**config.mk**
```make
export PLATFORM = asap7
export DESIGN_NAME = trigger_sequencer
export DESIGN_NICKNAME = d
export VERILOG_FILES = /design/src/rtl/trigger_sequencer_pkg.sv /design/src/rtl/trigger_sequencer_repeat_timer.sv /design/src/rtl/trigger_sequencer.sv
export SDC_FILE = /design/constraint.sdc
export NUM_CORES = 1
export LEC_CHECK = 0
export ABC_CLOCK_PERIOD_IN_PS = 320
export BUFFER_PORTS_ARGS = -buffer_cell BUFx2_ASAP7_75t_R
export CORE_UTILIZATION = 47
export CORNER = BC
export CTS_CLUSTER_SIZE = 25
export DETAILED_ROUTE_END_ITERATION = 10
export GPL_TIMING_DRIVEN = 0
export PLACE_DENSITY_LB_ADDON = 0.05
export SETUP_SLACK_MARGIN = 30.0
export SYNTH_ARGS = -nofsm -noshare
export SYNTH_HDL_FRONTEND = slang
export SYNTH_SLANG_ARGS = --single-unit
export TNS_END_PERCENT = 20
```
**constraint.sdc**
```tcl
# times in ps, capacitances in fF
create_clock -name clk -period 320 [get_ports clk]
set_input_delay 64 -clock clk [delete_from_list [all_inputs] [get_ports clk]]
set_output_delay 64 -clock clk [all_outputs]
set_load 1 [all_outputs]
```
**src/rtl/trigger_sequencer_pkg.sv**
```systemverilog
// -----------------------------------------------------------------------------
// trigger_seq_pkg
// Shared definitions for the trigger sequencer:
//   - 2-bit state encoding for the sequencing FSM
//   - width helper for the repeat counter (must hold 0..ACCEL_STEPS)
// -----------------------------------------------------------------------------
package trigger_seq_pkg;

    localparam logic [1:0] ST_READY    = 2'd0;
    localparam logic [1:0] ST_SETTLE   = 2'd1;
    localparam logic [1:0] ST_REFRESH  = 2'd2;
    localparam logic [1:0] ST_DEBOUNCE = 2'd3;

    typedef enum logic [1:0] {
        READY    = ST_READY,
        SETTLE   = ST_SETTLE,
        REFRESH  = ST_REFRESH,
        DEBOUNCE = ST_DEBOUNCE
    } state_t;

    // Width needed for a counter saturating at accel_steps (at least 1 bit).
    function automatic int rep_cnt_width(input int accel_steps);
        return (accel_steps < 1) ? 1 : $clog2(accel_steps + 1);
    endfunction

endpackage

```
**src/rtl/trigger_sequencer_repeat_timer.sv**
```systemverilog
// -----------------------------------------------------------------------------
// repeat_timer
// Tracks how long the channels of the current inc_mask have been held and how
// many auto-repeats have occurred, and flags when the next repeat is due.
// Ports:
//   clk, reset      clock, asynchronous active-high reset
//   trigger         raw trigger inputs
//   inc_mask        channels responsible for the last increment
//   launch_edge     an increment caused by a fresh edge is launched this cycle
//   launch_repeat   an increment caused by auto-repeat is launched this cycle
//   repeat_due      hold time has reached the current repeat threshold
// -----------------------------------------------------------------------------
import trigger_seq_pkg::*;

module repeat_timer #(
    parameter int CHANNELS     = 6,
    parameter int CNT_WIDTH    = 20,
    parameter int REPEAT_DELAY = 333333,
    parameter int REPEAT_FAST  = 100000,
    parameter int ACCEL_STEPS  = 4
) (
    input  logic                clk,
    input  logic                reset,
    input  logic [CHANNELS-1:0] trigger,
    input  logic [CHANNELS-1:0] inc_mask,
    input  logic                launch_edge,
    input  logic                launch_repeat,
    output logic                repeat_due
);

    localparam int RW = rep_cnt_width(ACCEL_STEPS);
    localparam logic [RW-1:0]        REP_MAX  = RW'(ACCEL_STEPS);
    localparam logic [CNT_WIDTH-1:0] DELAY_M1 = CNT_WIDTH'(REPEAT_DELAY - 1);
    localparam logic [CNT_WIDTH-1:0] FAST_M1  = CNT_WIDTH'(REPEAT_FAST - 1);

    logic [CNT_WIDTH-1:0] r_hold_timer;
    logic [RW-1:0]        r_rep_cnt;
    logic [CNT_WIDTH-1:0] w_threshold_m1;
    logic                 w_mask_held;

    assign w_mask_held    = |(trigger & inc_mask);
    // Slow repeats until ACCEL_STEPS repeats have happened (never, if 0).
    assign w_threshold_m1 = (r_rep_cnt < REP_MAX) ? DELAY_M1 : FAST_M1;
    // Launching at threshold-1 puts consecutive inc_clk exactly threshold apart.
    assign repeat_due     = (r_hold_timer >= w_threshold_m1);

    always_ff @(posedge clk or posedge reset) begin
        if (reset) begin
            r_hold_timer <= '0;
            r_rep_cnt    <= '0;
        end else if (launch_edge) begin
            r_hold_timer <= '0;
            r_rep_cnt    <= '0;
        end else if (launch_repeat) begin
            r_hold_timer <= '0;
            r_rep_cnt    <= (r_rep_cnt == REP_MAX) ? r_rep_cnt : r_rep_cnt + 1'b1;
        end else if (!w_mask_held) begin
            r_hold_timer <= '0;
            r_rep_cnt    <= '0;
        end else if (r_hold_timer != '1) begin
            r_hold_timer <= r_hold_timer + 1'b1;
        end
    end

endmodule

```
**src/rtl/trigger_sequencer.sv**
```systemverilog
// -----------------------------------------------------------------------------
// trigger_sequencer
// Multi-channel trigger front end: edge detect, auto-repeat with acceleration,
// then a fixed settle time before a refresh pulse and a debounce lockout.
// Ports:
//   clk, reset   clock, asynchronous active-high reset
//   trigger      synchronised active-high trigger inputs
//   repeat_en    allow auto-repeat launches
//   inc_clk      one-cycle increment pulse
//   inc_mask     channels behind the latest inc_clk (held until the next one)
//   ref_clk      one-cycle refresh pulse, SETTLE_CYCLES after inc_clk
//   busy         high whenever the sequencer is not READY
// -----------------------------------------------------------------------------
import trigger_seq_pkg::*;

module trigger_sequencer #(
    parameter int CHANNELS        = 6,
    parameter int CNT_WIDTH       = 20,
    parameter int DEBOUNCE_CYCLES = 10000,
    parameter int SETTLE_CYCLES   = 10,
    parameter int REPEAT_DELAY    = 333333,
    parameter int REPEAT_FAST     = 100000,
    parameter int ACCEL_STEPS     = 4
) (
    input  logic                clk,
    input  logic                reset,
    input  logic [CHANNELS-1:0] trigger,
    input  logic                repeat_en,
    output logic                inc_clk,
    output logic [CHANNELS-1:0] inc_mask,
    output logic                ref_clk,
    output logic                busy
);

    localparam logic [CNT_WIDTH-1:0] SETTLE_LAST = CNT_WIDTH'(SETTLE_CYCLES - 1);
    // DEBOUNCE exits when the counter reaches DEBOUNCE_CYCLES, so together with
    // the REFRESH cycle the first READY cycle is N+SETTLE+2+DEBOUNCE.
    localparam logic [CNT_WIDTH-1:0] DEB_LAST    = CNT_WIDTH'(DEBOUNCE_CYCLES);

    state_t               r_state, w_state_next;
    logic [CHANNELS-1:0]  r_prev, w_prev_next;
    logic [CHANNELS-1:0]  r_inc_mask, w_inc_mask_next;
    logic [CNT_WIDTH-1:0] r_cnt, w_cnt_next;
    logic                 r_inc_clk, w_inc_clk_next;
    logic                 r_ref_clk, w_ref_clk_next;
    logic                 r_busy;
    logic [CHANNELS-1:0]  w_rise, w_held;
    logic                 w_launch_edge, w_launch_repeat, w_repeat_due;

    // prev only updates in READY, so edges seen while busy surface on the
    // first READY cycle instead of being lost.
    assign w_rise = trigger & ~r_prev;
    assign w_held = trigger & r_prev;

    repeat_timer #(
        .CHANNELS     (CHANNELS),
        .CNT_WIDTH    (CNT_WIDTH),
        .REPEAT_DELAY (REPEAT_DELAY),
        .REPEAT_FAST  (REPEAT_FAST),
        .ACCEL_STEPS  (ACCEL_STEPS)
    ) u_repeat_timer (
        .clk           (clk),
        .reset         (reset),
        .trigger       (trigger),
        .inc_mask      (r_inc_mask),
        .launch_edge   (w_launch_edge),
        .launch_repeat (w_launch_repeat),
        .repeat_due    (w_repeat_due)
    );

    always_comb begin
        w_state_next    = r_state;
        w_prev_next     = r_prev;
        w_inc_mask_next = r_inc_mask;
        w_cnt_next      = r_cnt;
        w_inc_clk_next  = 1'b0;
        w_ref_clk_next  = 1'b0;
        w_launch_edge   = 1'b0;
        w_launch_repeat = 1'b0;
        case (r_state)
            READY: begin
                w_prev_next = trigger;
                // Fresh edges win over a due repeat; mask holds only new edges.
                if (w_rise != '0) begin
                    w_launch_edge   = 1'b1;
                    w_inc_clk_next  = 1'b1;
                    w_inc_mask_next = w_rise;
                    w_cnt_next      = '0;
                    w_state_next    = SETTLE;
                end else if (repeat_en && (w_held != '0) && w_repeat_due) begin
                    w_launch_repeat = 1'b1;
                    w_inc_clk_next  = 1'b1;
                    w_inc_mask_next = w_held;
                    w_cnt_next      = '0;
                    w_state_next    = SETTLE;
                end
            end
            SETTLE: begin
                if (r_cnt == SETTLE_LAST) begin
                    w_ref_clk_next = 1'b1;
                    w_cnt_next     = '0;
                    w_state_next   = REFRESH;
                end else begin
                    w_cnt_next = r_cnt + 1'b1;
                end
            end
            REFRESH: begin
                w_cnt_next   = '0;
                w_state_next = DEBOUNCE;
            end
            DEBOUNCE: begin
                if (r_cnt == DEB_LAST) begin
                    w_cnt_next   = '0;
                    w_state_next = READY;
                end else begin
                    w_cnt_next = r_cnt + 1'b1;
                end
            end
            default: begin
                w_cnt_next   = '0;
                w_state_next = READY;
            end
        endcase
    end

    always_ff @(posedge clk or posedge reset) begin
        if (reset) begin
            r_state    <= READY;
            r_prev     <= '0;
            r_inc_mask <= '0;
            r_cnt      <= '0;
            r_inc_clk  <= 1'b0;
            r_ref_clk  <= 1'b0;
            r_busy     <= 1'b0;
        end else begin
            r_state    <= w_state_next;
            r_prev     <= w_prev_next;
            r_inc_mask <= w_inc_mask_next;
            r_cnt      <= w_cnt_next;
            r_inc_clk  <= w_inc_clk_next;
            r_ref_clk  <= w_ref_clk_next;
            r_busy     <= (w_state_next != READY);
        end
    end

    assign inc_clk  = r_inc_clk;
    assign inc_mask = r_inc_mask;
    assign ref_clk  = r_ref_clk;
    assign busy     = r_busy;

    // The fast repeat must outlast one full settle/refresh/debounce pass.
    a_param_legal: assert property (@(posedge clk) disable iff (reset)
        REPEAT_FAST > SETTLE_CYCLES + DEBOUNCE_CYCLES + 2);

endmodule

```
**asap7_excerpts/config.mk**
```make
# Excerpt of asap7/config.mk
# The design's config.mk overrides what is set with ?=.
export DONT_USE_CELLS          = *x1p*_ASAP7* *xp*_ASAP7*
export DONT_USE_CELLS          += SDF* ICG*
export MIN_ROUTING_LAYER       ?= M2
export MIN_CLK_ROUTING_LAYER   ?= M4
export MAX_ROUTING_LAYER       ?= M7
```
**asap7_excerpts/tech.lef**
```lef
# Excerpt of asap7/lef/asap7_tech_1x_201209.lef
LAYER M2
  TYPE ROUTING ;
  DIRECTION HORIZONTAL ;
  WIDTH 0.018 ;
  PITCH 0.045 0.036 ;
END M2
LAYER M3
  TYPE ROUTING ;
  DIRECTION VERTICAL ;
  PITCH 0.036 ;
  WIDTH 0.018 ;
END M3
LAYER M4
  TYPE ROUTING ;
  DIRECTION HORIZONTAL ;
  PITCH 0.048 ;
  WIDTH 0.024 ;
END M4
LAYER M5
  TYPE ROUTING ;
  DIRECTION VERTICAL ;
  PITCH 0.048 ;
  WIDTH 0.024 ;
END M5
LAYER M6
  TYPE ROUTING ;
  DIRECTION HORIZONTAL ;
  PITCH 0.064 ;
  WIDTH 0.032 ;
END M6
LAYER M7
  TYPE ROUTING ;
  DIRECTION VERTICAL ;
  PITCH 0.064 ;
  WIDTH 0.032 ;
  TYPE ROUTING ;
  DIRECTION VERTICAL ;
END M7
# Excerpt of asap7/lef/asap7sc7p5t_28_R_1x_220121a.lef
SITE asap7sc7p5t
  CLASS CORE ;
  SIZE 0.054 BY 0.270 ;
END asap7sc7p5t
```
**asap7_excerpts/setRC.tcl**
```tcl
# Excerpt of asap7/setRC.tcl
# kohm/um and fF/um, for estimates until the routed wires are extracted.
set_layer_rc -layer M2 -resistance 4.62311E-02 -capacitance 1.84542E-01
set_layer_rc -layer M3 -resistance 3.63251E-02 -capacitance 1.53955E-01
set_layer_rc -layer M4 -resistance 2.03083E-02 -capacitance 1.89434E-01
set_layer_rc -layer M5 -resistance 1.93005E-02 -capacitance 1.71593E-01
set_layer_rc -layer M6 -resistance 1.18619E-02 -capacitance 1.76146E-01
set_layer_rc -layer M7 -resistance 1.25311E-02 -capacitance 1.47030E-01
set_wire_rc -signal -resistance 3.23151E-02 -capacitance 1.73323E-01
set_wire_rc -clock -resistance 5.13971E-02 -capacitance 1.44549E-01
```
**asap7_excerpts/cells.lib**
```liberty
/* Parts of the Liberty data used for synthesis and timing (excerpt, values as in the source). It
   holds, for a selection of cell families, the type with the most instances after synthesis (run
   1). It also covers part of the worst setup path after layout (run 1). Some of that path's arcs
   have their delay table, in full. Of an arc's conditions, only those that set its delay on the
   path are kept. The other tables are samples, cut to their first index points. All files have the
   units and conditions of the first. Everything else is left out. */
/* asap7/lib/NLDM/asap7sc7p5t_AO_RVT_FF_nldm_211120.lib.gz */
library (asap7sc7p5t_AO_RVT_FF_nldm_211120) {
  delay_model : table_lookup;
  capacitive_load_unit (1,ff);
  leakage_power_unit : "1pW";
  time_unit : "1ps";
  voltage_unit : "1V";
  input_threshold_pct_fall : 50;
  input_threshold_pct_rise : 50;
  nom_temperature : 0;
  nom_voltage : 0.77;
  output_threshold_pct_fall : 50;
  output_threshold_pct_rise : 50;
  slew_lower_threshold_pct_fall : 10;
  slew_lower_threshold_pct_rise : 10;
  slew_upper_threshold_pct_fall : 90;
  slew_upper_threshold_pct_rise : 90;
  operating_conditions (PVT_0P77V_0C) {
    process : 1;
    temperature : 0;
    voltage : 0.77;
  }
  cell (AO21x1_ASAP7_75t_R) {
    area : 0.08748;
    leakage_power () {
      value : 82.0151;
    }
    pin (Y) {
      direction : output;
      function : "(A1 * A2) + (B)";
    }
    pin (A1) {
      direction : input;
      capacitance : 0.620008;
    }
    pin (A2) {
      direction : input;
      capacitance : 0.634173;
    }
    pin (B) {
      direction : input;
      capacitance : 0.634463;
    }
  }
}
/* asap7/lib/NLDM/asap7sc7p5t_INVBUF_RVT_FF_nldm_220122.lib.gz */
library (asap7sc7p5t_INVBUF_RVT_FF_nldm_211120) {
  power_lut_template (power_template_7x7_x1) {
    variable_1 : input_transition_time;
    variable_2 : total_output_net_capacitance;
  }
  cell (INVx1_ASAP7_75t_R) {
    area : 0.04374;
    leakage_power () {
      value : 32.6162;
    }
    pin (Y) {
      direction : output;
      function : "!A";
      internal_power () {
        related_pin : "A";
        rise_power (power_template_7x7_x1) {
          index_1 ("5, 10");
          index_2 ("0.72, 1.44");
          values ( \
            "0.156114, 0.160783", \
            "0.150311, 0.153121" \
          );
        }
      }
    }
    pin (A) {
      direction : input;
      capacitance : 0.683716;
    }
  }
}
/* asap7/lib/NLDM/asap7sc7p5t_OA_RVT_FF_nldm_211120.lib.gz */
library (asap7sc7p5t_OA_RVT_FF_nldm_211120) {
  lu_table_template (delay_template_7x7_x1) {
    variable_1 : input_net_transition;
    variable_2 : total_output_net_capacitance;
  }
  cell (OA21x2_ASAP7_75t_R) {
    area : 0.10206;
    leakage_power () {
      value : 118.393;
    }
    pin (Y) {
      direction : output;
      function : "(A1 * B) + (A2 * B)";
    }
    pin (A1) {
      direction : input;
      capacitance : 0.618357;
    }
    pin (A2) {
      direction : input;
      capacitance : 0.64849;
    }
    pin (B) {
      direction : input;
      capacitance : 0.636321;
    }
  }
  cell (OAI21x1_ASAP7_75t_R) {
    area : 0.11664;
    pin (Y) {
      direction : output;
      function : "(!A1 * !A2) + (!B)";
      timing () {
        related_pin : "B";
        timing_sense : negative_unate;
        timing_type : combinational;
        when : "(!A1 * A2)";
        cell_rise (delay_template_7x7_x1) {
          index_1 ("5, 10, 20, 40, 80, 160, 320");
          index_2 ("0.72, 1.44, 2.88, 5.76, 11.52, 23.04, 46.08");
          values ( \
            "4.5153, 5.54415, 7.57303, 11.4357, 19.1459, 34.3898, 64.7947", \
            "5.77036, 7.0775, 9.24196, 13.1404, 20.8487, 36.113, 66.6582", \
            "7.50921, 9.28714, 12.1151, 16.6274, 24.3531, 39.5391, 69.91", \
            "9.86958, 12.2873, 16.1448, 22.1334, 31.2917, 46.626, 77.0045", \
            "13.2078, 16.3835, 21.5228, 29.6533, 41.9807, 60.5372, 91.1939", \
            "17.9193, 22.0923, 29.0096, 39.9201, 56.6237, 81.5074, 118.539", \
            "24.5461, 30.0234, 39.1347, 53.7712, 76.0547, 110.118, 159.793" \
          );
        }
      }
    }
    pin (A1) {
      direction : input;
      capacitance : 1.23921;
    }
    pin (A2) {
      direction : input;
      capacitance : 1.07892;
    }
    pin (B) {
      direction : input;
      capacitance : 1.37889;
    }
  }
}
/* asap7/lib/NLDM/asap7sc7p5t_SIMPLE_RVT_FF_nldm_211120.lib.gz */
library (asap7sc7p5t_SIMPLE_RVT_FF_nldm_250407) {
  lu_table_template (delay_template_7x7) {
    variable_1 : input_net_transition;
    variable_2 : total_output_net_capacitance;
  }
  cell (AND3x1_ASAP7_75t_R) {
    area : 0.08748;
    cell_leakage_power : 64.4823;
    leakage_power () {
      value : 64.4823;
    }
    pin (Y) {
      direction : output;
      function : "(A * B * C)";
    }
    pin (A) {
      direction : input;
      capacitance : 0.653322;
    }
    pin (B) {
      direction : input;
      capacitance : 0.612447;
    }
    pin (C) {
      direction : input;
      capacitance : 0.645417;
    }
  }
  cell (OR3x4_ASAP7_75t_R) {
    area : 0.13122;
    pin (Y) {
      direction : output;
      function : "(A) + (B) + (C)";
      timing () {
        related_pin : "C";
        timing_sense : positive_unate;
        timing_type : combinational;
        cell_fall (delay_template_7x7) {
          index_1 ("5, 10, 20, 40, 80, 160, 320");
          index_2 ("2.88, 5.76, 11.52, 23.04, 46.08, 92.16, 184.32");
          values ( \
            "34.1687, 37.5568, 42.9987, 51.8624, 67.0532, 94.9519, 149.189", \
            "35.1063, 38.4922, 43.9326, 52.7975, 67.9941, 95.8719, 150.137", \
            "36.7885, 40.1743, 45.6113, 54.4858, 69.6734, 97.6124, 151.841", \
            "40.102, 43.4789, 48.9102, 57.7804, 72.9834, 100.866, 155.106", \
            "45.6716, 49.1467, 54.6932, 63.6983, 78.9848, 106.962, 161.161", \
            "54.7051, 58.2806, 64.0344, 73.2932, 88.8404, 116.937, 171.275", \
            "69.88, 73.5758, 79.6405, 89.2827, 105.235, 133.635, 188.079" \
          );
        }
      }
    }
    pin (A) {
      direction : input;
      capacitance : 0.654447;
    }
    pin (B) {
      direction : input;
      capacitance : 0.61331;
    }
    pin (C) {
      direction : input;
      capacitance : 0.642274;
    }
  }
}
/* asap7/lib/NLDM/asap7sc7p5t_SEQ_RVT_FF_nldm_220123.lib */
library (asap7sc7p5t_SEQ_RVT_FF_nldm_220123) {
  lu_table_template (delay_template_7x7) {
    variable_1 : input_net_transition;
    variable_2 : total_output_net_capacitance;
  }
  power_lut_template (passive_power_template_7x1) {
    variable_1 : input_transition_time;
  }
  cell (DFFASRHQNx1_ASAP7_75t_R) {
    area : 0.37908;
    leakage_power () {
      value : 190.671;
    }
    pin (QN) {
      direction : output;
      function : "IQN";
      timing () {
        related_pin : "CLK";
        timing_sense : non_unate;
        timing_type : rising_edge;
        cell_fall (delay_template_7x7) {
          index_1 ("5, 10, 20, 40, 80, 160, 320");
          index_2 ("0.72, 1.44, 2.88, 5.76, 11.52, 23.04, 46.08");
          values ( \
            "36.5224, 40.4407, 46.7566, 56.3899, 71.9257, 99.6584, 153.253", \
            "38.0546, 41.9779, 48.2945, 57.9249, 73.4601, 101.169, 154.744", \
            "40.8568, 44.7739, 51.0991, 60.73, 76.2625, 103.966, 157.508", \
            "45.0069, 48.9207, 55.2367, 64.8754, 80.4174, 108.155, 161.747", \
            "50.5199, 54.4289, 60.7485, 70.3828, 85.9414, 113.695, 167.257", \
            "57.7569, 61.6462, 67.9493, 77.5765, 93.1119, 120.851, 174.49", \
            "66.8251, 70.6945, 76.9778, 86.5942, 102.135, 129.85, 183.41" \
          );
        }
      }
    }
    pin (CLK) {
      direction : input;
      capacitance : 0.503152;
      internal_power () {
        when : "(!D * !RESETN * !SETN * !QN)";
        rise_power (passive_power_template_7x1) {
          index_1 ("5, 10, 20");
          values ( \
            "0.3345, 0.32966, 0.324972" \
          );
        }
      }
    }
    pin (D) {
      direction : input;
      capacitance : 0.623429;
    }
    pin (RESETN) {
      direction : input;
      capacitance : 0.802909;
    }
    pin (SETN) {
      direction : input;
      capacitance : 1.16446;
    }
    ff (IQN,IQNN) {
      clear : "!SETN";
      clocked_on : "CLK";
      next_state : "!D";
      preset : "!RESETN";
    }
  }
}
```
### After elaboration in Yosys (flattened, before gate mapping)

Cells that the tools add are included.

* flip-flop bits (word level): 60
* word-level logic and storage cells: 69
* output and inout bits: 9

* bitwise logic cells: 4
* reduce and logical (&&, ||, !) cells: 10
* multiplexer cells: 30
* add/sub/neg operators: 3
* eq/ne operators: 11
* order comparisons: 2

Operators with widths (count)
* $mux W20: 8
* $pmux W20 S4: 1
* $add A20 B1 Y20 const B: 2
* $eq A20 B14 Y1 const B: 1
* $eq A20 B4 Y1 const B: 1
* $ge A20 B20 Y1: 1
* $ne A20 B20 Y1 const B: 1
* $mux W19: 1
* $and A6 B6 Y6: 3
* $mux W3: 4
* $mux W6: 2
* $reduce_bool A6 Y1: 2
* $mux W1: 9
* $mux W2: 4
* $pmux W2 S4: 1
* $not A6 Y6: 1
* $reduce_or A6 Y1: 1
* $eq A2 B2 Y1 const B: 2
* $ne A4 B2 Y1 const B: 1
* $reduce_and A2 Y1: 2
* $reduce_bool A2 Y1: 2
* $add A3 B1 Y3 const B: 1
* $eq A3 B3 Y1 const B: 1
* $lt A3 B3 Y1 const B: 1
* 6 further kinds: 7

### Depth between registers and ports, before layout

Gate-level depths: netlist (run 1).

* depth after elaboration: 9
* gate-level depth with buffers: 10

### By module

From an unflattened synthesis (run 1), not the netlist that was laid out.

* cells, all modules: 336
* area total of the unflattened synthesis: 49.936 um^2

By module, submodules not included
* trigger_sequencer: area each 29.393 um^2, instances 1, cells an instance 200, sequential area each 14.026 um^2
* repeat_timer: area each 20.543 um^2, instances 1, cells an instance 136, sequential area each 8.719 um^2

### Worst setup path after synthesis (run 1)

Ideal clock, no wire load.

* path kind: reg2reg
* start: register r_cnt[1]
* end: register r_cnt[17]
* slack: 29.7 ps
* data arrival time: 275.8 ps
* buffers on the path: 0
* required time: 305.4 ps
* setup time: 14.6 ps
* cell stages (with the launch flop): 8
* clock period less this slack: 290.3 ps
* cell sequence: DFFASRHQNx1 -> OR5x1 -> OR5x2 -> OR5x1 -> OR3x2 -> OR3x4 -> OAI21x1 -> OR2x2

* longest elaborated chain between the ends: 3

Ends and longest elaborated chain
* start, declared: line trigger_sequencer.sv:43 `logic [CNT_WIDTH-1:0] r_cnt, w_cnt_next;`
* start signal, assigned: line trigger_sequencer.sv:139 `r_cnt <= w_cnt_next;`
* $add A20 B1 Y20, or another cell as far along: line trigger_sequencer.sv:104, trigger_sequencer.sv:116
* $mux W20, on equally long branches: line trigger_sequencer.sv:112, trigger_sequencer.sv:99
* $pmux W20 S4 (*): line trigger_sequencer.sv:80 `case (r_state)`

Every way passes the cells marked *; elsewhere a longest branch is shown, timed or not.
A chain may end at the register's enable or synchronous reset.

### Worst setup path after layout (run 1)

* start: register r_cnt[3]
* end: register r_cnt[17]

The elaborated chain is that of the path after synthesis.

### The excerpt's cells in the synthesized netlist (run 1)

Instances and area
* DFFASRHQNx1: count 60, total area 22.745 um^2
* INVx1: count 59, total area 2.581 um^2
* AO21x1: count 29, total area 2.537 um^2
* OA21x2: count 21, total area 2.143 um^2
* AND3x1: count 19, total area 1.662 um^2
* OAI21x1: count 15, total area 1.750 um^2
* OR3x4: count 3, total area 0.394 um^2
* types not in the excerpt (31): count 159, total area 16.752 um^2
* all cells: count 365, total area 50.563 um^2

### Cell delays on the worst setup path of the routed design (run 1)

Extracted parasitics: loads include the wires, and delays are computed at the effective capacitance, not at the whole load.

* path kind: reg2reg
* clock arrival at the launching flip-flop: 43.6 ps

Arcs
* DFFASRHQNx1: pins CLK to QN, transitions rise to fall, wire delay to the input 0.0 ps, input transition 21.2 ps, output load 2.72 fF, cell delay 50.6 ps, arrival at the output 94.2 ps
* OR5x1: pins D to Y, transitions fall to fall, wire delay to the input 0.1 ps, input transition 26.3 ps, output load 3.24 fF, cell delay 43.7 ps, arrival at the output 138.0 ps
* OR5x2: pins D to Y, transitions fall to fall, wire delay to the input 0.4 ps, input transition 25.2 ps, output load 5.24 fF, cell delay 49.7 ps, arrival at the output 188.1 ps
* OR5x1: pins B to Y, transitions fall to fall, wire delay to the input 0.3 ps, input transition 25.2 ps, output load 1.79 fF, cell delay 36.0 ps, arrival at the output 224.5 ps
* OR3x2: pins C to Y, transitions fall to fall, wire delay to the input 0.3 ps, input transition 17.9 ps, output load 4.26 fF, cell delay 31.5 ps, arrival at the output 256.2 ps
* OR3x4: pins C to Y, transitions fall to fall, wire delay to the input 0.8 ps, input transition 18.8 ps, output load 1.55 fF, cell delay 35.0 ps, arrival at the output 292.1 ps
* OAI21x1: pins B to Y, transitions fall to rise, wire delay to the input 0.2 ps, input transition 12.1 ps, output load 0.59 fF, cell delay 5.9 ps, arrival at the output 298.2 ps
* OR2x2: pins B to Y, transitions rise to rise, wire delay to the input 0.0 ps, input transition 16.8 ps, output load 0.67 fF, cell delay 15.7 ps, arrival at the output 313.9 ps

* data arrival time: 313.9 ps
* required time: 352.5 ps
* slack: 38.6 ps

==> impl_results.md, run 1 <==
* Setup violators final at 0
* Clock transition at the registers of the reported paths at 23 ps
* Total track usage at 0.0754
* CP startpoint kind: flip-flop
* Die Height at 12.4 µm
* Period utilization at 0.879
* Total negative slack at 0 ps
* DR pass1 iterations at 4
* Fillers at 582
* Vias in the first global route at 3275
* Wire length on M3 at 428 µm
* Routed Antenna Nets at 0
* Share of the synthesized area in the top cell type at 0.450
* M2 wire length at 389 µm
* Combinational power share at 0.476
* Half-perimeter wire length after placement at 663 µm
* Worst slew pin tran at 89.2 ps
* DRT iter0 DRCs at 70
* Area growth syn-to-layout at 16.1%
* Final worst setup slack at 38.6 ps
* Cells after DPL at 518
* WHS at 33.8 ps
* Fmax at 3550 MHz
* Critical path peak fanout at 6
* PD cells at 16000 mW/mm²
* Slew Limit Fails at 0
* Top cells by area, synth: DFFASRHQNx1, INVx1, AO21x1
* Vias at 3534
* CTS buffer count at 9
* Status: complete, no violations
* Critical Path AT at 314 ps
* CTS resizes at 0
* CP Class: flip-flop to flip-flop
* Routability cong. at 0.541
* Overflow after GRT at 0
* Worst skew pair latency at 45 ps
* Vias per cell at 6.57
* Syn Std Cell Area at 50.6 µm²
* Hold Crit Class: input port to asynchronous set/reset pin
* Total chip power at 0.941 mW
* Synth area leader: DFFASRHQNx1
* Clock power share at 0.202
* Final hold vios at 0
* Sw Ratio at 0.412
* Die width at 12.4 µm
* Internal Power at 0.553 mW
* Io pins at 18
* Routed WL per cell at 1.67 µm
* WL M4 at 61 µm
* Synthesized flop and latch total at 60
* First-pass GRT wire length at 1.48 mm
* Dpl cell area at 56.9 µm²
* RSZ-0062 raised after global routing: false
* Primary FF master, synth: DFFASRHQNx1
* Clk sinks at 60
* Commonest non-fill, non-tap cells in the layout: DFFASRHQNx1, TIEHIx1, INVx1, BUFx2, AO21x1
* Crit end category: flip-flop
* CTS tree: built
* Core area at 106 µm²
* # rows at 38
* Fin cells at 538
* Layout Nets at 466
* DR top layer: M5
* Largest net degree at the start of global routing at 36
* Leak at 28.5 nW
* Mean Syn Cell Area at 0.139 µm²
* Placement Setup Slack at 22.1 ps
* Max rail drop VDD at 4.71 mV
* Sequential fraction of the synthesis area at 0.450
* Synth async-reset ratio at 1.00
* H-tree depth at 3
* Final Critical Period at 281 ps
* Layout cell share with drive strength beyond 1 at 0.292
* Root buffer cell: BUFx2
* DR DRC count at 0
* Max-Cap Viols at 0
* Port Buffers at 17
* Max Buffers Root-to-Sink at 2
* Layout Skew at 3.93 ps
* CP required at 353 ps
* Rel. slew slack at 0.721
* Post-layout util at 0.555
* Total routed wirelength at 897 µm
* Antenna diodes at 0
* Final instance area at 58.7 µm²
* Initial Util at 0.478
* Synthesized netlist cell count at 365
* YS warnings at 1
* Die area at 153 µm²
* Netlist cell types at 38
* Sequential power share at 0.323
* Net Sw Power at 0.388 mW
[routing by layer]
metal / global-route usage / vias to the layer above
M7: 0 / -
M6: 0 / 0
M5: 0.0240 / 0
M4: 0.0203 / 18
M3: 0.145 / 149
M2: 0.182 / 1991
M1: - / 1376
[power groups by stage]
stage	Combinational (mW)	Clock, mW	Sequential [mW]
3_3_place_gp	0.424	0	0.319
6_report	0.447	0.190	0.304
3_5_place_dp	0.428	0	0.319
2_1_floorplan	0.362	0	0.313
4_1_cts	0.448	0.194	0.304
5_1_grt	0.470	0.203	0.307
[kinds of logic after synthesis]
kind of cell	synth area share
AND/OR/NAND/NOR	0.234
adder cells (fa/ha/maj)	0.00260
buffers and inverters	0.0730
other	0.000865
flip-flops	0.450
XOR/XNOR	0.0352
AO/OA/AOI/OAI	0.205
[worst max-delay path, cell delays in order, from the launching register on]
cell and delay (ps):
DFFASRHQNx1 51, OR5x1 44, OR5x2 50, OR5x1 36, OR3x2 32, OR3x4 35
OAI21x1 6, OR2x2 16
[path summary, 6_finish.rpt]
| check | startpoint | endpoint | slack [ps] | depth (start not counted) |
|---|---|---|---|---|
| setup / recovery | r_cnt[3] | r_cnt[17] | 39 | 7 |
| hold / removal | reset | r_cnt[16] | 34 | 2 |
| setup reg to reg | r_cnt[3] | r_cnt[17] | 39 | 7 |
| hold reg to reg | r_cnt[19] | r_cnt[19] | 46 | 1 |
| max in group asynchronous | reset | u_repeat_timer.r_hold_timer[19] | 222 | 3 |
| min in group clk | r_cnt[19] | r_cnt[19] | 46 | 1 |
[synth_stat cells, types with 2 or more instances]
library cell,instances
DFFASRHQNx1,60
INVx1,59
AO21x1,29
OA21x2,21
AND3x1,19
AND2x2,16
NAND2x1,16
OAI21x1,15
OR2x2,15
BUFx2,14
OR3x1,13
NOR2x1,11
XNOR2x2,8
AND4x1,7
OA211x2,7
AO22x1,6
OR4x1,6
AO221x1,5
AND5x1,4
OR5x1,4
AO32x1,3
AOI21x1,3
NOR3x1,3
OR3x4,3
OR4x2,3
OAI22x1,2
XOR2x2,2
[sequential cells by signal, indices dropped and copies added, names as in the netlist]
register and flops:
r_cnt 20, u_repeat_timer.r_hold_timer 20, inc_mask 6, r_prev 6
u_repeat_timer.r_rep_cnt 3, r_state 2, busy 1, inc_clk 1
ref_clk 1
[final cells by class]
cell class | count | area (µm²) | area share
Multi-Input combinational cell | 230 | 24.1 | 0.410
Inverter | 59 | 2.60 | 0.0442
Sequential cell | 60 | 22.7 | 0.387
Buffer | 15 | 1.11 | 0.0189
Clock inverter | 3 | 0.233 | 0.00397
Tap cell | 76 | 2.22 | 0.0377
Clock buffer | 13 | 1.21 | 0.0206
Tie cell | 60 | 2.62 | 0.0447
Timing Repair Buffer | 22 | 1.91 | 0.0325
[what timing repair did]
action,in CTS,in global routing
setup buffers,4,0
setup endpoints to repair,2,0
hold buffers,0,0
No activity file was read; power rests on OpenSTA's default activity.
==> inputs of run 2 (changes only) <==
--- a/config.mk
+++ b/config.mk
@@ -16,5 +16,7 @@
 export SETUP_SLACK_MARGIN = 30.0
 export SYNTH_ARGS = -nofsm -noshare
 export SYNTH_HDL_FRONTEND = slang
+export SYNTH_HIERARCHICAL = 1
+export SYNTH_MINIMUM_KEEP_SIZE = 0
 export SYNTH_SLANG_ARGS = --single-unit
 export TNS_END_PERCENT = 20
==> impl_results.md, run 2 <==
* Fin cells at 517
* Leak at 34.7 nW
* Die width at 12.3 µm
* Die Height at 12.3 µm
* Total track usage at 0.0781
* Share of the synthesized area in the top cell type at 0.455
* Core area at 102 µm²
* Vias per cell at 6.67
* Critical Path AT at 376 ps
* Vias in the first global route at 3223
* DR DRC count at 0
* PD cells at 6390 mW/mm²
* Half-perimeter wire length after placement at 652 µm
* Max rail drop VDD at 2.14 mV
* WHS at 43.1 ps
* Crit end category: flip-flop
* Post-layout util at 0.577
* Most common cell in the synthesized netlist: DFFASRHQNx1
* Antenna diodes at 0
* Synth area leader: DFFASRHQNx1
* Worst skew pair latency at 44 ps
* Layout Skew at 3.74 ps
* Area growth syn-to-layout at 18.4%
* Storage element area at 22.7 µm²
* Fmax at 2900 MHz
* DRT iter0 DRCs at 85
* Setup violators final at 18
* DR pass1 iterations at 3
* Mean Syn Cell Area at 0.149 µm²
* Vias at 3449
* Hold-fix buffers, CTS at 0
* Clk sinks at 60
* Largest regs: r_cnt x20, u_repeat_timer/r_hold_timer x20
* CP startpoint kind: flip-flop
* Worst slew pin tran at 232 ps
* Io pins at 18
* Root buffer cell: BUFx2
* Sequential fraction of the synthesis area at 0.455
* Hold Crit Class: flip-flop to flip-flop
* Final worst setup slack at -24.3 ps
* Failing checks: setup timing
* Top cells by area, synth: DFFASRHQNx1, OAI21x1, OA211x2
* Initial Util at 0.487
* Total routed wirelength at 918 µm
* Placement Setup Slack at -70.6 ps
* Commonest non-fill, non-tap cells in the layout: DFFASRHQNx1, TIEHIx1, BUFx2, OAI21x1, INVx1
* Rel. slew slack at 0.275
* CP required at 351 ps
* Primary FF master, synth: DFFASRHQNx1
* CTS buffer count at 9
* H-tree depth at 3
* Routed Antenna Nets at 0
* RSZ-0062 raised after global routing: true
* Clock transition at the registers of the reported paths at 21 ps
* Overflow after GRT at 0
* Routability cong. at 0.508
* Slew Limit Fails at 0
* Synth top cells by count: DFFASRHQNx1, OAI21x1, INVx1
* YS warnings at 33
* Max Buffers Root-to-Sink at 2
* CTS tree: built
* Critical path peak fanout at 6
* # rows at 37
* Multi-input logic area at 24.7 µm²
* Final Critical Period at 344 ps
* Layout cell share with drive strength beyond 1 at 0.366
* Largest net degree at the start of global routing at 38
* Total negative slack at -351 ps
* CP Class: flip-flop to flip-flop
* Syn Std Cell Area at 49.9 µm²
* Final hold vios at 0
* Port Buffers at 17
* Max-Cap Viols at 0
* Status: finished, violations left
* Cells after DPL at 485
* Period utilization at 1.08
* Netlist cell types at 34
* Fillers at 560
* Layout Nets at 448
* Synthesized flop and latch total at 60
* Routed WL per cell at 1.78 µm
* Synth async-reset ratio at 1.00
* Synthesized netlist cell count at 336
* First-pass GRT wire length at 1.52 mm
* Die area at 151 µm²
## run 2: worst paths after layout
kind,from,to,slack [ps],depth (start not counted)
min in group asynchronous,reset,u_repeat_timer/r_hold_timer[18],54,2
min,u_repeat_timer/r_hold_timer[13],u_repeat_timer/r_hold_timer[13],43,1
max reg2reg,u_repeat_timer/r_hold_timer[3],u_repeat_timer/r_hold_timer[6],-24,15
max in group asynchronous,reset,r_prev[2],204,2
max,u_repeat_timer/r_hold_timer[3],u_repeat_timer/r_hold_timer[6],-24,15
min reg2reg,u_repeat_timer/r_hold_timer[13],u_repeat_timer/r_hold_timer[13],43,1
## run 2: cell families (layout without fill, tap and decap cells)
group,after synthesis,count (layout),synth area share
xor gates and xnor gates,6,6,0.0193
adders and majority gates,1,1,0.00263
other,2,60,0.00175
DFF,60,60,0.455
buffers and inverters,44,93,0.0517
AOI/OAI and AO/OA,116,116,0.268
and+or+nand+nor,107,107,0.201
## run 2: where the power goes
group / leakage (nW) / total (mW) / internal [mW] / switching (mW)
clock: 0.984 / 0.187 / 0.0885 / 0.0984
sequential: 6.37 / 0.171 / 0.171 / 0
combinational: 27.4 / 0.0201 / 0.00383 / 0.0163
## run 2: area by class of cell
cell class	instances	area share
buffer	11	0.0207
clock buffer	14	0.0224
clock inverter	1	0.00123
inverter	33	0.0247
multi-input combinational	230	0.418
sequential	60	0.385
tap	74	0.0365
tie	60	0.0444
timing repair buffer	34	0.0471
## run 2: what timing repair did
action	CTS	global route
setup endpoints to repair	51	51
gates cloned	1	0
resized for setup	8	0
pin swaps	19	4
setup buffers	12	4
## run 2: per-layer routing
layer	wire [µm]	track usage	share of wire
M7	0	0	0
M4	47	0.0168	0.051
M2	372	0.179	0.41
M6	0	0	0
M5	27	0.0256	0.029
M3	471	0.160	0.51
## run 2: critical path, stage by stage (launching register included)
cell	delay, ps
DFFASRHQNx1	46
OR5x1	40
BUFx6f	16
OR4x1	25
AND5x1	17
OA21x2	13
OAI21x1	9
AND2x2	16
OA31x2	23
AND3x4	21
OR2x2	15
AO31x2	22
NOR3x2	16
BUFx6f	19
OAI21x1	9
OA211x2	20
## run 2: through the flow
step | power [mW] | area, µm²
floorplan | 0.190 | 52.5
global placement | 0.196 | 55.9
detailed placement | 0.196 | 55.9
CTS | 0.380 | 58.8
global route | 0.392 | 59.1
finish | 0.378 | 59.1
==> inputs of run 3 (changes only) <==
--- a/config.mk
+++ b/config.mk
@@ -7,7 +7,7 @@
 export LEC_CHECK = 0
 export ABC_CLOCK_PERIOD_IN_PS = 320
 export BUFFER_PORTS_ARGS = -buffer_cell BUFx2_ASAP7_75t_R
-export CORE_UTILIZATION = 47
+export CORE_UTILIZATION = 40
 export CORNER = BC
 export CTS_CLUSTER_SIZE = 25
 export DETAILED_ROUTE_END_ITERATION = 10
==> impl_results.md, run 3 (same netlist as run 2, synthesis figures left out) <==
* Final hold vios at 0
* # rows at 41
* Critical path peak fanout at 6
* CP required at 352 ps
* Dpl cell area at 56.1 µm²
* Clk sinks at 60
* Total routed wirelength at 954 µm
* Hold Crit Class: flip-flop to flip-flop
* Overflow after GRT at 0
* Vias in the first global route at 3248
* Clock power share at 0.566
* Slew Limit Fails at 0
* Root buffer cell: BUFx4
* CTS tree: built
* Vias per cell at 6.84
* Commonest non-fill, non-tap cells in the layout: DFFASRHQNx1, TIEHIx1, OAI21x1, INVx1, OA211x2
* PD cells at 7440 mW/mm²
* Period utilization at 1.07
* Largest net degree at the start of global routing at 38
* Fillers at 678
* Max-Cap Viols at 0
* Half-perimeter wire length after placement at 673 µm
* Antenna diodes at 0
* First-pass GRT wire length at 1.57 mm
* Area growth syn-to-layout at 19.2%
* Combinational power share at 0.045
* Total track usage at 0.0700
* Cells after DPL at 493
* Final Critical Period at 343 ps
* Die Height at 13.2 µm
* Layout Nets at 443
* DR DRC count at 0
* Failing checks: setup timing
* Vias at 3551
* Setup violators final at 18
* Sequential power share at 0.388
* Rel. slew slack at 0.255
* Layout cell share with drive strength beyond 1 at 0.357
* Sw Ratio at 0.263
* Initial Util at 0.406
* CTS buffer count at 9
* Crit end category: flip-flop
* Leak at 34.7 nW
* Routability cong. at 0.508
* Status: finished, violations left
* Port Buffers at 17
* Placement Setup Slack at -69.0 ps
* H-tree depth at 3
* Worst slew pin tran at 238 ps
* Worst skew pair latency at 46 ps
* Routed WL per cell at 1.84 µm
* Io pins at 18
* Critical Path AT at 374 ps
* Core area at 123 µm²
* Die width at 13.2 µm
* CP startpoint kind: flip-flop
* CP Class: flip-flop to flip-flop
* DR pass1 iterations at 2
* Clock transition at the registers of the reported paths at 15 ps
* Die area at 174 µm²
* Largest regs: r_cnt x20, u_repeat_timer/r_hold_timer x20
* Net Sw Power at 0.116 mW
* Total negative slack at -339 ps
* Final instance area at 59.5 µm²
* RSZ-0062 raised after global routing: true
* Fin cells at 519
* Internal Power at 0.326 mW
* Max rail drop VDD at 3.04 mV
* DRT iter0 DRCs at 53
* Fmax at 2920 MHz
* Final worst setup slack at -22.8 ps
* Layout Skew at 2.50 ps
* Routed Antenna Nets at 0
* Max Buffers Root-to-Sink at 2
==> run 3: cell types whose count changed in the layout (fill, tap and decap cells not counted), moves of 2 or more <==
| cell | before | now |
|---|---|---|
| BUFx2 | 34 | 23 |
| BUFx3 | 18 | 11 |
| BUFx12 | 0 | 2 |
| BUFx4 | 0 | 9 |
==> run 3: repair_timing <==
item,4_1_cts,5_1_grt
setup endpoints to repair,51,52
pin swaps,18,8
hold buffers,0,0
setup buffers,10,1
resized for setup,10,1
gates cloned,1,0
==> run 3: power groups by stage <==
stage	clock network (mW)	logic [mW]	registers [mW]
floorplan	0	0.0138	0.176
global placement	0	0.0200	0.176
detailed placement	0	0.0199	0.176
CTS	0.254	0.0200	0.172
global route	0.262	0.0217	0.172
finish	0.251	0.0200	0.172
==> run 3: area by class of cell <==
type                       instances  area, µm²  area share
buffer                            11       1.28      0.0216
clock buffer                      14       1.91      0.0321
inverter                          33       1.46      0.0245
multi-input combinational        230       24.7       0.415
sequential                        60       22.7       0.382
tap                               82       2.39      0.0402
tie                               60       2.62      0.0441
timing repair buffer              29       2.38      0.0399
==> run 3: metal layers <==
layer	GRT usage	vias to the layer above	wire length (µm)
M2	0.166	2097	415
M5	0.0259	0	22
M6	0	0	0
M3	0.135	99	469
M7	0	-	0
M4	0.0182	20	46
M1	-	1335	-
==> run 3: worst paths after layout <==
kind / startpoint / to / slack, ps / cells after the start
worst max-delay path: u_repeat_timer/r_hold_timer[1] / u_repeat_timer/r_hold_timer[6] / -23 / 15
worst min-delay path: u_repeat_timer/r_hold_timer[13] / u_repeat_timer/r_hold_timer[13] / 43 / 1
worst max register to register: u_repeat_timer/r_hold_timer[1] / u_repeat_timer/r_hold_timer[6] / -23 / 15
worst min register to register: u_repeat_timer/r_hold_timer[13] / u_repeat_timer/r_hold_timer[13] / 43 / 1
max in group asynchronous: reset / r_cnt[17] / 203 / 2
min in group asynchronous: reset / u_repeat_timer/r_hold_timer[2] / 53 / 2
==> run 3: worst max-delay path: stages, from the launching register on <==
cell and delay (ps):
DFFASRHQNx1 44, OR5x1 41, BUFx6f 16, OR4x1 25
AND5x1 17, OA21x2 13, OAI21x1 10, AND2x2 15
OA31x2 23, AND3x4 20, OR2x2 14, AO31x2 22
NOR3x2 16, BUFx6f 20, OAI21x1 8, OA211x2 20
==> run 3: per-stage QoR <==
step | utilization | total power [mW] | hold slack (ps)
2_1_floorplan | - | 0.190 | 39.4
3_3_place_gp | 0.456 | 0.196 | 42.8
3_5_place_dp | 0.456 | 0.196 | 42.8
4_1_cts | 0.482 | 0.445 | 43.0
5_1_grt | 0.483 | 0.456 | 44.4
6_report | 0.483 | 0.442 | 42.7
